[src/rtl/csa_accumulator_if.sv]
// ---------------------------------------------------------------------------
// csa_accumulator_if
// Bus bundle for csa_accumulator: operand input handshake, batch resolve
// request, busy flag and the result valid/ready handshake.
//   in_valid / in_ready / in_data    operand offer and acceptance
//   resolve_req                       single-cycle pulse closing the batch
//   busy                              high while resolving or holding result
//   out_valid / out_ready             result handshake
//   out_sum / out_ovf / out_count     batch total, overflow flag, operand count
// Modports: master drives operands/requests (producer side), slave is the
// accumulator itself.
// ---------------------------------------------------------------------------
interface csa_accumulator_if #(
  parameter int WIDTH = 32,
  parameter int GUARD = 8
);
  logic             in_valid;
  logic             in_ready;
  logic [WIDTH-1:0] in_data;
  logic             resolve_req;
  logic             busy;
  logic             out_valid;
  logic             out_ready;
  logic [WIDTH-1:0] out_sum;
  logic             out_ovf;
  logic [GUARD-1:0] out_count;

  modport master (
    output in_valid, in_data, resolve_req, out_ready,
    input  in_ready, busy, out_valid, out_sum, out_ovf, out_count
  );

  modport slave (
    input  in_valid, in_data, resolve_req, out_ready,
    output in_ready, busy, out_valid, out_sum, out_ovf, out_count
  );
endinterface

[src/rtl/csa_accumulator.sv]
// ---------------------------------------------------------------------------
// csa_accumulator
// Multi-operand accumulator holding its running total in carry-save form
// (sum vector + carry vector). Each accepted operand costs one 3:2
// compression; on resolve_req the redundant total is turned into binary by a
// slice-serial carry-propagate adder, SLICE bits per cycle, and then offered
// on a valid/ready output.
//
// Ports:
//   clk   rising-edge clock
//   rst   synchronous active-high reset (discards any in-flight batch)
//   bus   csa_accumulator_if.slave (see interface file for signal list)
//
// Optional feature: define CSA_ACC_SAT_EN to saturate out_sum to all ones
// whenever the batch total overflows WIDTH bits (out_ovf still reports it).
// ---------------------------------------------------------------------------
module csa_accumulator #(
  parameter int WIDTH = 32,
  parameter int GUARD = 8,
  parameter int SLICE = 8
) (
  input logic             clk,
  input logic             rst,
  csa_accumulator_if.slave bus
);

  localparam int N    = WIDTH + GUARD;
  localparam int NS   = N / SLICE;
  localparam int IDXW = (NS > 1) ? $clog2(NS) : 1;

  typedef enum logic [1:0] {
    ACCUM   = 2'd0,
    RESOLVE = 2'd1,
    DONE    = 2'd2
  } state_t;

  state_t          state;
  state_t          next_state;

  logic [N-1:0]     s_vec;
  logic [N-1:0]     c_vec;
  logic [N-1:0]     res;
  logic [GUARD-1:0] cnt;
  logic [IDXW-1:0]  idx;
  logic             cy;

  logic             in_ready_int;
  logic             busy_int;
  logic             out_valid_int;
  logic             accept;
  logic             handshake;
  logic             last_slice;
  logic [N-1:0]     x_ext;
  // Only the low N-1 majority bits survive the left shift; the top one is the
  // dropped carry, which is always zero within the operand limit.
  logic [N-2:0]     maj;
  logic [SLICE:0]   slice_sum;

  logic [WIDTH-1:0] out_sum_int;
  logic             out_ovf_int;
  logic [GUARD-1:0] out_count_int;

  // State register
  always_ff @(posedge clk) begin
    if (rst) begin
      state <= ACCUM;
    end else begin
      state <= next_state;
    end
  end

  // Next-state decode and handshake/status outputs
  always_comb begin
    next_state    = state;
    in_ready_int  = 1'b0;
    busy_int      = 1'b0;
    out_valid_int = 1'b0;
    case (state)
      ACCUM: begin
        // Counter saturating at all ones means the batch is full.
        in_ready_int = (cnt != {GUARD{1'b1}});
        if (bus.resolve_req) begin
          next_state = RESOLVE;
        end else begin
          next_state = ACCUM;
        end
      end
      RESOLVE: begin
        busy_int = 1'b1;
        if (last_slice) begin
          next_state = DONE;
        end else begin
          next_state = RESOLVE;
        end
      end
      DONE: begin
        busy_int      = 1'b1;
        out_valid_int = 1'b1;
        if (bus.out_ready) begin
          next_state = ACCUM;
        end else begin
          next_state = DONE;
        end
      end
      default: begin
        next_state = ACCUM;
      end
    endcase
  end

  // Datapath helpers: operand extension, 3:2 majority, current slice adder
  always_comb begin
    x_ext      = {{GUARD{1'b0}}, bus.in_data};
    maj        = (s_vec[N-2:0] & c_vec[N-2:0]) |
                 (s_vec[N-2:0] & x_ext[N-2:0]) |
                 (c_vec[N-2:0] & x_ext[N-2:0]);
    accept     = in_ready_int & bus.in_valid;
    handshake  = out_valid_int & bus.out_ready;
    last_slice = (idx == IDXW'(NS - 1));
    slice_sum  = {1'b0, s_vec[int'(idx) * SLICE +: SLICE]} +
                 {1'b0, c_vec[int'(idx) * SLICE +: SLICE]} +
                 {{SLICE{1'b0}}, cy};
  end

  // Carry-save total, operand count and slice-serial resolution
  always_ff @(posedge clk) begin
    if (rst) begin
      s_vec <= '0;
      c_vec <= '0;
      res   <= '0;
      cnt   <= '0;
      idx   <= '0;
      cy    <= 1'b0;
    end else begin
      case (state)
        ACCUM: begin
          // An operand accepted alongside resolve_req still joins the batch.
          if (accept) begin
            s_vec <= s_vec ^ c_vec ^ x_ext;
            c_vec <= {maj, 1'b0};
            cnt   <= cnt + GUARD'(1);
          end
          if (bus.resolve_req) begin
            idx <= '0;
            cy  <= 1'b0;
          end
        end
        RESOLVE: begin
          res[int'(idx) * SLICE +: SLICE] <= slice_sum[SLICE-1:0];
          cy                              <= slice_sum[SLICE];
          if (last_slice) begin
            idx <= '0;
          end else begin
            idx <= idx + IDXW'(1);
          end
        end
        DONE: begin
          if (handshake) begin
            s_vec <= '0;
            c_vec <= '0;
            cnt   <= '0;
          end
        end
        default: begin
          idx <= '0;
        end
      endcase
    end
  end

  // Result presentation; all fields read zero outside DONE
  always_comb begin
    out_sum_int   = '0;
    out_ovf_int   = 1'b0;
    out_count_int = '0;
    if (state == DONE) begin
      out_ovf_int   = |res[N-1:WIDTH];
      out_count_int = cnt;
`ifdef CSA_ACC_SAT_EN
      if (out_ovf_int) begin
        out_sum_int = {WIDTH{1'b1}};
      end else begin
        out_sum_int = res[WIDTH-1:0];
      end
`else
      out_sum_int = res[WIDTH-1:0];
`endif
    end else begin
      out_sum_int = '0;
    end
  end

  assign bus.in_ready  = in_ready_int;
  assign bus.busy      = busy_int;
  assign bus.out_valid = out_valid_int;
  assign bus.out_sum   = out_sum_int;
  assign bus.out_ovf   = out_ovf_int;
  assign bus.out_count = out_count_int;

endmodule
[src/flat_wrapper.sv]
// flat-port wrapper written by rule: the top's interface ports become plain ports
module csa_accumulator_flat 
#(
  parameter int WIDTH = 32,
  parameter int GUARD = 8,
  parameter int SLICE = 8
)
  (clk, rst, bus_in_valid, bus_in_data, bus_resolve_req, bus_out_ready, bus_in_ready, bus_busy, bus_out_valid, bus_out_sum, bus_out_ovf, bus_out_count);
  csa_accumulator_if #(.WIDTH(WIDTH), .GUARD(GUARD)) bus_i ();
  input logic clk;
  input logic rst;
  input wire logic [$bits(bus_i.in_valid)-1:0] bus_in_valid;
  input wire logic [$bits(bus_i.in_data)-1:0] bus_in_data;
  input wire logic [$bits(bus_i.resolve_req)-1:0] bus_resolve_req;
  input wire logic [$bits(bus_i.out_ready)-1:0] bus_out_ready;
  output wire logic [$bits(bus_i.in_ready)-1:0] bus_in_ready;
  output wire logic [$bits(bus_i.busy)-1:0] bus_busy;
  output wire logic [$bits(bus_i.out_valid)-1:0] bus_out_valid;
  output wire logic [$bits(bus_i.out_sum)-1:0] bus_out_sum;
  output wire logic [$bits(bus_i.out_ovf)-1:0] bus_out_ovf;
  output wire logic [$bits(bus_i.out_count)-1:0] bus_out_count;
  assign bus_i.in_valid = bus_in_valid;
  assign bus_i.in_data = bus_in_data;
  assign bus_i.resolve_req = bus_resolve_req;
  assign bus_i.out_ready = bus_out_ready;
  assign bus_in_ready = bus_i.in_ready;
  assign bus_busy = bus_i.busy;
  assign bus_out_valid = bus_i.out_valid;
  assign bus_out_sum = bus_i.out_sum;
  assign bus_out_ovf = bus_i.out_ovf;
  assign bus_out_count = bus_i.out_count;
  csa_accumulator #(.WIDTH(WIDTH), .GUARD(GUARD), .SLICE(SLICE)) u_core (.clk(clk), .rst(rst), .bus(bus_i));
endmodule
[config.mk]
export PLATFORM = ihp-sg13g2
export DESIGN_NAME = csa_accumulator_flat
export DESIGN_NICKNAME = d
export VERILOG_FILES = /design/src/rtl/csa_accumulator_if.sv /design/src/rtl/csa_accumulator.sv /design/src/flat_wrapper.sv
export SDC_FILE = /design/constraint.sdc
export NUM_CORES = 1
export LEC_CHECK = 0
export BUFFER_PORTS_ARGS = -buffer_cell sg13g2_buf_2
export CORE_MARGIN = 20
export CORE_UTILIZATION = 35
export CTS_CLUSTER_SIZE = 8
export DETAILED_ROUTE_END_ITERATION = 8
export GPL_TIMING_DRIVEN = 1
export PLACE_DENSITY_LB_ADDON = 0.12
export SLEW_MARGIN = 5
export SYNTH_ARGS = -nofsm -noshare
export SYNTH_HDL_FRONTEND = slang
export SYNTH_SLANG_ARGS = --single-unit
[constraint.sdc]
create_clock -name clk -period 1.6 [get_ports clk]
set_clock_uncertainty 0.05 [all_clocks]
set_input_delay 0.32 -clock clk [delete_from_list [all_inputs] [get_ports clk]]
set_output_delay 0.32 -clock clk [all_outputs]
set_load 0.1 [all_outputs]
==> impl_metrics.ini, run 1 <==
[global_routing]
antenna_found_initial = 0
overflow = 0
grt_pass1_vias = 7465
grt_max_degree = 17
grtUsageTotal = 0.0733
grt_first_pass_wirelength_um = 49500

[timing]
rsz0062_at_grt = yes
worst_pin_slew_ps = 300
layout_setup_ws_ps = -176
drv_fanout = 1
period_share = 1.11
hold_violations = 0
period_minus_slack_ps = 1780
slew_viol_final = 0
max_freq_mhz = 563
finalSetupViolCount = 36
slew_headroom = 0.880
fin_tns_setup_ps = -4500

[logic_synthesis]
synth_ff_type = dfrbpq_1
synthTopCellsByArea = dfrbpq_1 (45%), xnor2_1 (7.6%), a21oi_1 (7.3%)
yosys.area.top_type_share = 0.450
yosys.cell_types.count = 37
syn_avg_cell_area_um2 = 15.7
ys_ff_latch = 133
ys_seq_area_frac = 0.450
yosys_warnings = 1
yosysMostFrequentCell = nor2_1
syn_inst = 925
yosysTopAreaCell = dfrbpq_1
synth.cell_area_mm2 = 0.0145
synth_common_cells = nor2_1 (140), dfrbpq_1 (133), a21oi_1 (117), nand2_1 (106), xnor2_1 (76)

[floorplanning]
die_x_um = 243
initial_utilization = 0.356
die_area_mm2 = 0.0592
die_y_um = 243
taps = 0
rows = 53
ioPinCount = 81
core_mm2 = 0.0407

[drt]
num_vias = 7081
route.metal3.wl_um = 14000
drtAntennaViolNets = 0
wl_metal2_um = 17400
drt_wl_total_um = 32300
drtIter0Drc = 313
vias_per_cell = 5.34
dr_wl_metal4_um = 910
dr.pass1.iters = 4
avgRoutedWirePerCell_um = 24.4
drcViolationCount = 0

[worst_setup_path]
rrSetupSlack_ps = -180
critical_path.endpoint_type = flop
crit_type = reg -> reg
startpoint_type = flop
arrival_ps = 1980
cp_data_required_time_ps = 1810
worstPathMaxFanout = 5
rr_worst_depth = 12

[power]
ir_drop_mv = 22.7
p_leak_nw = 1390
p_per_area_mw_per_mm2 = 468

[clock_tree]
cts_sinks = 133
cts_tree = built
root_buffer = buf_8
cts_buffers = 49
holdBufCountCts = 0
cts.reportedPaths.clkPinSlew_ps = 20
insertion_delay_ps = 390
cts_max_path_buffers = 3
htree_levels = 5

[placement]
hpwl_um = 25000
placedCellCount = 1239
place_ws_ps = -247
portBuffers = 80
gp_congestion = 0.483

[cells_and_area]
fin_nets = 1358
fin_util = 0.521
area_growth_pct = 46.3
antennaDiodeCount = 0
finalNonFillerCells = 1325
n_fill_cell = 2311
drive_above_1_share = 0.255

[worst_hold_path]
min_path_type = in -> reg
hold_depth = 3

[flow_run]
drv_cap = 0

[run_status]
status = complete, but fails checks
violations = fanout limit, setup timing
[layout make-up]
| type | count | area, um^2 | area share |
|---|---|---|---|
| inverter | 6 | 43.5 | 0.00206 |
| tie | 133 | 965 | 0.0456 |
| timing repair buffer | 283 | 4530 | 0.214 |
| multi-input combinational | 715 | 7590 | 0.358 |
| clock inverter | 5 | 27.2 | 0.00128 |
| clock buffer | 50 | 1510 | 0.0713 |
| sequential | 133 | 6520 | 0.308 |
[sequential cells by signal (all words and copies together) (netlist names)]
signal        count
u_core.c_vec     39
u_core.cnt        8
u_core.cy         1
u_core.idx        3
u_core.res       40
u_core.s_vec     40
u_core.state      2
[per-layer routing]
metal / share of wire / global-route usage / vias up
Metal1: - / - / 3877
Metal2: 0.54 / 0.181 / 3106
Metal4: 0.028 / 0.00402 / 0
Metal5: 0 / 0 / -
Metal3: 0.43 / 0.116 / 98
[logic make-up after synthesis]
| logic type | share of synthesized area |
|---|---|
| AO/OA/AOI/OAI | 0.139 |
| XOR/XNOR | 0.0932 |
| buffers and inverters | 0.0580 |
| flip-flops | 0.450 |
| multiplexers | 0.0484 |
| other | 0.000501 |
| AND/OR/NAND/NOR | 0.211 |
[where the power goes]
part,internal [W],switching [W]
registers,0.00465,0.0000678
logic,0.000489,0.000478
clock network,0.00298,0.00126
[cell usage in the layout, fill, tap and decap left out, types with 6 or more instances in the layout]
| master | instances |
|---|---|
| nor2b_1 | 16 |
| mux2_1 | 26 |
| nand2_2 | 15 |
| o21ai_1 | 63 |
| nor3_1 | 7 |
| buf_2 | 59 |
| and2_1 | 28 |
| xnor2_1 | 76 |
| xor2_1 | 17 |
| a21o_1 | 6 |
| nand2_1 | 91 |
| nor2_1 | 110 |
| a21oi_1 | 74 |
| buf_16 | 55 |
| a21oi_2 | 48 |
| and2_2 | 25 |
| nor2_2 | 32 |
| dfrbpq_1 | 129 |
| buf_1 | 129 |
| tiehi | 133 |
| buf_8 | 85 |
| a22oi_1 | 14 |
| inv_1 | 9 |
| nand3_1 | 26 |
[repair_timing]
| item | in CTS | in global routing |
|---|---|---|
| resized for setup | 72 | 175 |
| endpoints found under the setup margin | 106 | 141 |
| hold endpoints to repair | 0 | 0 |
| pin swaps | 19 | 63 |
| setup buffers | 16 | 25 |
[critical path, cell delays in order (launching register included)]
cell,delay (ps)
dfrbpq_2,200
buf_2,90
mux2_1,130
mux2_2,120
a221oi_1,100
or4_2,270
a22oi_1,150
buf_8,120
buf_1,80
xnor2_1,90
buf_4,130
nor2_1,50
nor3_1,70
[path summary, 6_finish.rpt]
kind / from / endpoint
max: u_core.idx[0] / u_core.res[4]
min: bus_in_data[0] / u_core.c_vec[1]
max reg2reg: u_core.idx[0] / u_core.res[4]
min reg2reg: u_core.res[15] / u_core.res[15]
[per-stage QoR]
step | total power (W) | instance area (um^2) | hold slack, ps
final | 0.00993 | 21200 | 108
after floorplan | 0.00527 | 15600 | 215
after global placement | 0.00551 | 17700 | 234
after global routing | 0.0103 | 21200 | 67.5
after detailed placement | 0.00551 | 17700 | 233
after CTS | 0.00981 | 19800 | 74.7
Power figures use the tool's default switching activity.
==> run 2: changes to the inputs <==
--- a/config.mk
+++ b/config.mk
@@ -5,7 +5,8 @@
 export SDC_FILE = /design/constraint.sdc
 export NUM_CORES = 1
 export LEC_CHECK = 0
-export BUFFER_PORTS_ARGS = -buffer_cell sg13g2_buf_2
+export BUFFER_PORTS_ARGS = -buffer_cell sg13g2_buf_4
+export CORE_ASPECT_RATIO = 1.1
 export CORE_MARGIN = 20
 export CORE_UTILIZATION = 35
 export CTS_CLUSTER_SIZE = 8
==> constraint.sdc (replaced) <==
create_clock -name clk -period 2.1 [get_ports clk]
set_clock_uncertainty 0.05 [all_clocks]
set_input_delay 0.42 -clock clk [delete_from_list [all_inputs] [get_ports clk]]
set_output_delay 0.42 -clock clk [all_outputs]
set_load 0.1 [all_outputs]
==> impl_metrics.ini, run 2 (synthesis results as in run 1) <==
[clock_tree]
cts_tree = built
root_buffer = buf_8
cts_buffers = 49
holdBufCountCts = 0
cts_sinks = 133
cts_max_path_buffers = 3
cts.reportedPaths.clkPinSlew_ps = 30
insertion_delay_ps = 390
htree_levels = 5

[power]
seq_power_share = 0.490
pwr-share-comb = 0.073
power.total_w = 0.00737
internal_power_w = 0.00604
ir_drop_mv = 7.28
p_sw_frac = 0.180
p_clk_frac = 0.437
p_per_area_mw_per_mm2 = 406
p_leak_nw = 1460
p_switching_w = 0.00132

[timing]
worst_pin_slew_ps = 439
period_share = 0.914
slew_viol_final = 0
slew_headroom = 0.825
fin_tns_setup_ps = 0
hold_violations = 0
drv_fanout = 1
finalSetupViolCount = 0
fin_hold_ws_ps = 135
max_freq_mhz = 521
period_minus_slack_ps = 1920

[worst_setup_path]
worstPathMaxFanout = 8
cp_data_required_time_ps = 2300
critical_path.endpoint_type = flop
startpoint_type = flop
arrival_ps = 2120
crit-reg2reg-capture = u_core.res[31]
crit_type = reg -> reg
worstSetupStartpoint = u_core.idx[0]
r2r-start = u_core.idx[0]
rrSetupSlack_ps = 180
rr_worst_depth = 12

[floorplanning]
die_x_um = 234
taps = 0
core_mm2 = 0.0402
ioPinCount = 81
rows = 55
initial_utilization = 0.360
die_area_mm2 = 0.0593
die_y_um = 253

[global_routing]
antenna_found_initial = 0
grt_pass1_vias = 7045
grt_first_pass_wirelength_um = 48000
grt_max_degree = 17
grtUsageTotal = 0.0703
overflow = 0

[cells_and_area]
drive_above_1_share = 0.135
mostFrequentLayoutCell = nor2_1
final_cell_mix = nor2_1 (140), dfrbpq_1 (133), tiehi (133)
n_fill_cell = 2520
multi_input_area_mm2 = 0.00712
area_growth_pct = 25.3
reg_top3 = u_core.res: 40 flops, u_core.s_vec: 40 flops, u_core.c_vec: 39 flops
fin_util = 0.451
fin_nets = 1253
seqCellArea_mm2 = 0.00652
antennaDiodeCount = 0
design_area_mm2 = 0.0181

[drt]
wl_metal2_um = 16300
vias_per_cell = 5.47
avgRoutedWirePerCell_um = 24.9
dr.pass1.iters = 4
drcViolationCount = 0
drtIter0Drc = 272
route.metal3.wl_um = 13300
num_vias = 6672
drt_wl_total_um = 30400
dr_wl_metal4_um = 786
drtAntennaViolNets = 0

[placement]
dpl_cell_area_mm2 = 0.0165
gp_congestion = 0.494
hpwl_um = 23900
portBuffers = 80

[worst_hold_path]
hold_path_end = u_core.res[13]
min_path_type = in -> reg
worstHoldStart = rst
hold_depth = 2

[run_status]
violations = fanout limit
status = complete, but fails checks

[flow_run]
drv_cap = 0
==> run 2: cell count changes in the layout (fill, tap and decap cells not counted), sizes merged <==
cell,change
buf,-106
==> run 2: how the worst max path moves through the flow <==
stage / cells after the start / end
after floorplan: 12 / u_core.s_vec[37]
after global placement: 10 / u_core.res[7]
after detailed placement: 10 / u_core.res[7]
after CTS: 10 / u_core.res[23]
after global routing: 12 / u_core.res[22]
final: 12 / u_core.res[31]
==> run 2: stage by stage <==
stage | setup WS (ps) | instances
floorplan | 38.8 | 1057
global placement | 116 | 1157
detailed placement | 69.2 | 1157
CTS | 53.6 | 1211
global route | -20.3 | 1219
finish | 180 | 1219
==> run 2: worst max-delay path: stages, from the launching register on <==
cell and delay [ps]:
dfrbpq_1 240, buf_4 160, buf_1 120, mux2_1 190
a22oi_1 120, o21ai_1 90, a221oi_1 180, a22oi_1 110
buf_8 100, o21ai_1 110, xnor2_1 110, buf_2 120
o21ai_1 70
==> run 2: repair_timing <==
item,4_1_cts,5_1_grt
setup endpoints to repair,0,27
gates resized for setup,0,7
setup buffers,0,8
==> run 2: layout make-up <==
cell class,instances,area share
Tie cell,133,0.0532
Timing Repair Buffer,178,0.109
Inverter,6,0.00210
Sequential cell,133,0.359
Clock buffer,49,0.0829
Multi-Input combinational cell,715,0.393
Clock inverter,5,0.00150
==> run 2: metal layers <==
layer / part of all wire / global-route usage / vias to the layer above
Metal5: 0 / 0 / -
Metal4: 0.026 / 0 / 0
Metal3: 0.44 / 0.112 / 77
Metal2: 0.54 / 0.176 / 2937
Metal1: - / - / 3658
==> run 2: power groups by stage <==
stage	Sequential (W)	Clock, W	Combinational (W)
finish	0.00361	0.00322	0.000536
global route	0.00362	0.00342	0.000599
CTS	0.00361	0.00326	0.000517
detailed placement	0.00364	0	0.000514
global placement	0.00364	0	0.000512
floorplan	0.00361	0	0.000392
==> run 3: changes to the inputs <==
--- a/config.mk
+++ b/config.mk
@@ -5,6 +5,7 @@
 export SDC_FILE = /design/constraint.sdc
 export NUM_CORES = 1
 export LEC_CHECK = 0
+export ABC_AREA = 1
 export BUFFER_PORTS_ARGS = -buffer_cell sg13g2_buf_4
 export CORE_ASPECT_RATIO = 1.1
 export CORE_MARGIN = 20
==> impl_metrics.ini, run 3 <==
[cells_and_area]
finalNonFillerCells = 1170
fin_nets = 1204
reg_top3 = u_core.res: 40 flops, u_core.s_vec: 40 flops, u_core.c_vec: 39 flops
area_growth_pct = 30.8
antennaDiodeCount = 0
final_cell_mix = a21oi_1 (157), tiehi (133), dfrbpq_1 (130)
drive_above_1_share = 0.153
mostFrequentLayoutCell = a21oi_1

[timing]
slew_headroom = 0.827
period_minus_slack_ps = 1950
fin_tns_setup_ps = 0
slew_viol_final = 0
max_freq_mhz = 512
hold_violations = 0
period_share = 0.930
fin_hold_ws_ps = 164
drv_fanout = 1
worst_pin_slew_ps = 434
finalSetupViolCount = 0

[global_routing]
grt_first_pass_wirelength_um = 43400
grtUsageTotal = 0.0715
grt_max_degree = 17
antenna_found_initial = 0
grt_pass1_vias = 6625
overflow = 0

[worst_setup_path]
r2r-start = u_core.idx[2]
startpoint_type = flop
worstPathMaxFanout = 8
cp_data_required_time_ps = 2290
arrival_ps = 2140
crit-reg2reg-capture = u_core.res[7]
rr_worst_depth = 17
rrSetupSlack_ps = 150
crit_type = reg -> reg
critical_path.endpoint_type = flop

[power]
power.total_w = 0.00747
p_leak_nw = 1280
ir_drop_mv = 40.3
p_per_area_mw_per_mm2 = 443

[clock_tree]
htree_levels = 5
root_buffer = buf_8
cts.reportedPaths.clkPinSlew_ps = 30
holdBufCountCts = 0
cts_sinks = 133
cts_tree = built
cts_buffers = 49
insertion_delay_ps = 380
cts_max_path_buffers = 3

[drt]
dr.pass1.iters = 4
drtAntennaViolNets = 0
dr_wl_metal4_um = 531
vias_per_cell = 5.54
route.metal3.wl_um = 13000
drt_wl_total_um = 28200
wl_metal2_um = 14700
drcViolationCount = 0
num_vias = 6483
avgRoutedWirePerCell_um = 24.1
drtIter0Drc = 299

[logic_synthesis]
yosys.area.top_type_share = 0.505
yosys.cell_types.count = 28
yosys_warnings = 1
ys_ff_latch = 133
syn_avg_cell_area_um2 = 14.8
synth_ff_type = dfrbpq_1
synth.cell_area_mm2 = 0.0129
syn_inst = 873
synthTopCellsByArea = dfrbpq_1 (50%), a21oi_1 (11%), nand2_1 (5.1%)
synth_common_cells = a21oi_1 (158), dfrbpq_1 (133), nand2_1 (90), inv_1 (81), nor2b_1 (72)
ys_seq_area_frac = 0.505
yosysMostFrequentCell = a21oi_1
yosysTopAreaCell = dfrbpq_1

[floorplanning]
initial_utilization = 0.359
rows = 52
die_area_mm2 = 0.0539
ioPinCount = 81
die_x_um = 223
taps = 0
core_mm2 = 0.0359
die_y_um = 241

[flow_run]
drv_cap = 0

[placement]
gp_congestion = 0.487
placedCellCount = 1109
portBuffers = 80
hpwl_um = 22300

[worst_hold_path]
hold_path_end = u_core.c_vec[33]
worstHoldStart = rst
hold_depth = 2
min_path_type = in -> reg

[run_status]
violations = fanout limit
status = complete, but fails checks
[run 3: critical path: stages, from the launching register on]
cell	delay (ps)
dfrbpq_1	240
inv_1	130
buf_1	140
buf_1	120
buf_1	140
a22oi_1	150
xor2_1	170
nand2_1	90
nand2_2	50
nand2_2	50
nand2_2	40
nand2_2	50
nand2_2	50
nand2_2	50
nand2_2	40
xnor2_1	90
buf_2	120
a21oi_1	60
[run 3: timing repair]
| action | CTS | global route |
|---|---|---|
| gates resized for setup | 0 | 18 |
| setup buffers | 0 | 7 |
| endpoints found under the setup margin | 0 | 112 |
| endpoints found under the hold margin | 0 | 0 |
[run 3: cell families (layout without fill, tap and decap cells)]
kind of cell	count (synthesis)	in the layout	share of synthesized area
AND/OR/NAND/NOR	325	325	0.211
AO/OA/AOI/OAI	271	271	0.202
flip-flops	133	133	0.505
buffers and inverters	129	294	0.0661
XOR/XNOR	14	14	0.0157
other	1	133	0.000562
[run 3: power breakdown]
part	total [W]	switching [W]	internal [W]
clock	0.00320	0.000938	0.00226
sequential	0.00369	0.0000847	0.00360
combinational	0.000580	0.000354	0.000226
total	0.00747	0.00138	0.00609
[run 3: worst max-delay path by stage]
stage / slack [ps] / start / depth (start not counted) / to
5_1_grt: -0.2 / u_core.idx[1] / 20 / u_core.res[15]
2_1_floorplan: 40 / u_core.state[1] / 5 / bus_out_count[0]
3_5_place_dp: 20 / u_core.idx[1] / 16 / u_core.res[39]
3_3_place_gp: 70 / u_core.idx[1] / 16 / u_core.res[7]
4_1_cts: 20 / u_core.idx[1] / 22 / u_core.res[39]
6_report: 150 / u_core.idx[2] / 17 / u_core.res[7]
[run 3: final cells by class]
cell class                      instances  area (um^2)
Clock inverter                          5         27.2
Timing Repair Buffer                  154         1810
Inverter                               86          488
Sequential cell                       133         6520
Clock buffer                           49         1500
Multi-Input combinational cell        610         5560
Tie cell                              133          965
Fill cell                            2210        19100
[run 3: layer usage]
| metal | up-vias | GRT usage | share of wire |
|---|---|---|---|
| Metal1 | 3514 | - | - |
| Metal3 | 90 | 0.119 | 0.46 |
| Metal2 | 2877 | 0.171 | 0.52 |
| Metal5 | - | 0 | 0.00032 |
| Metal4 | 2 | 0 | 0.019 |
[run 3: through the flow]
stage	util	cell area, um^2	worst slack (ps)
3_3_place_gp	0.424	15200	70.1
5_1_grt	0.470	16900	-0.184
6_report	0.470	16900	146
2_1_floorplan	-	13900	44.5
3_5_place_dp	0.424	15200	24.2
4_1_cts	0.466	16800	23.8
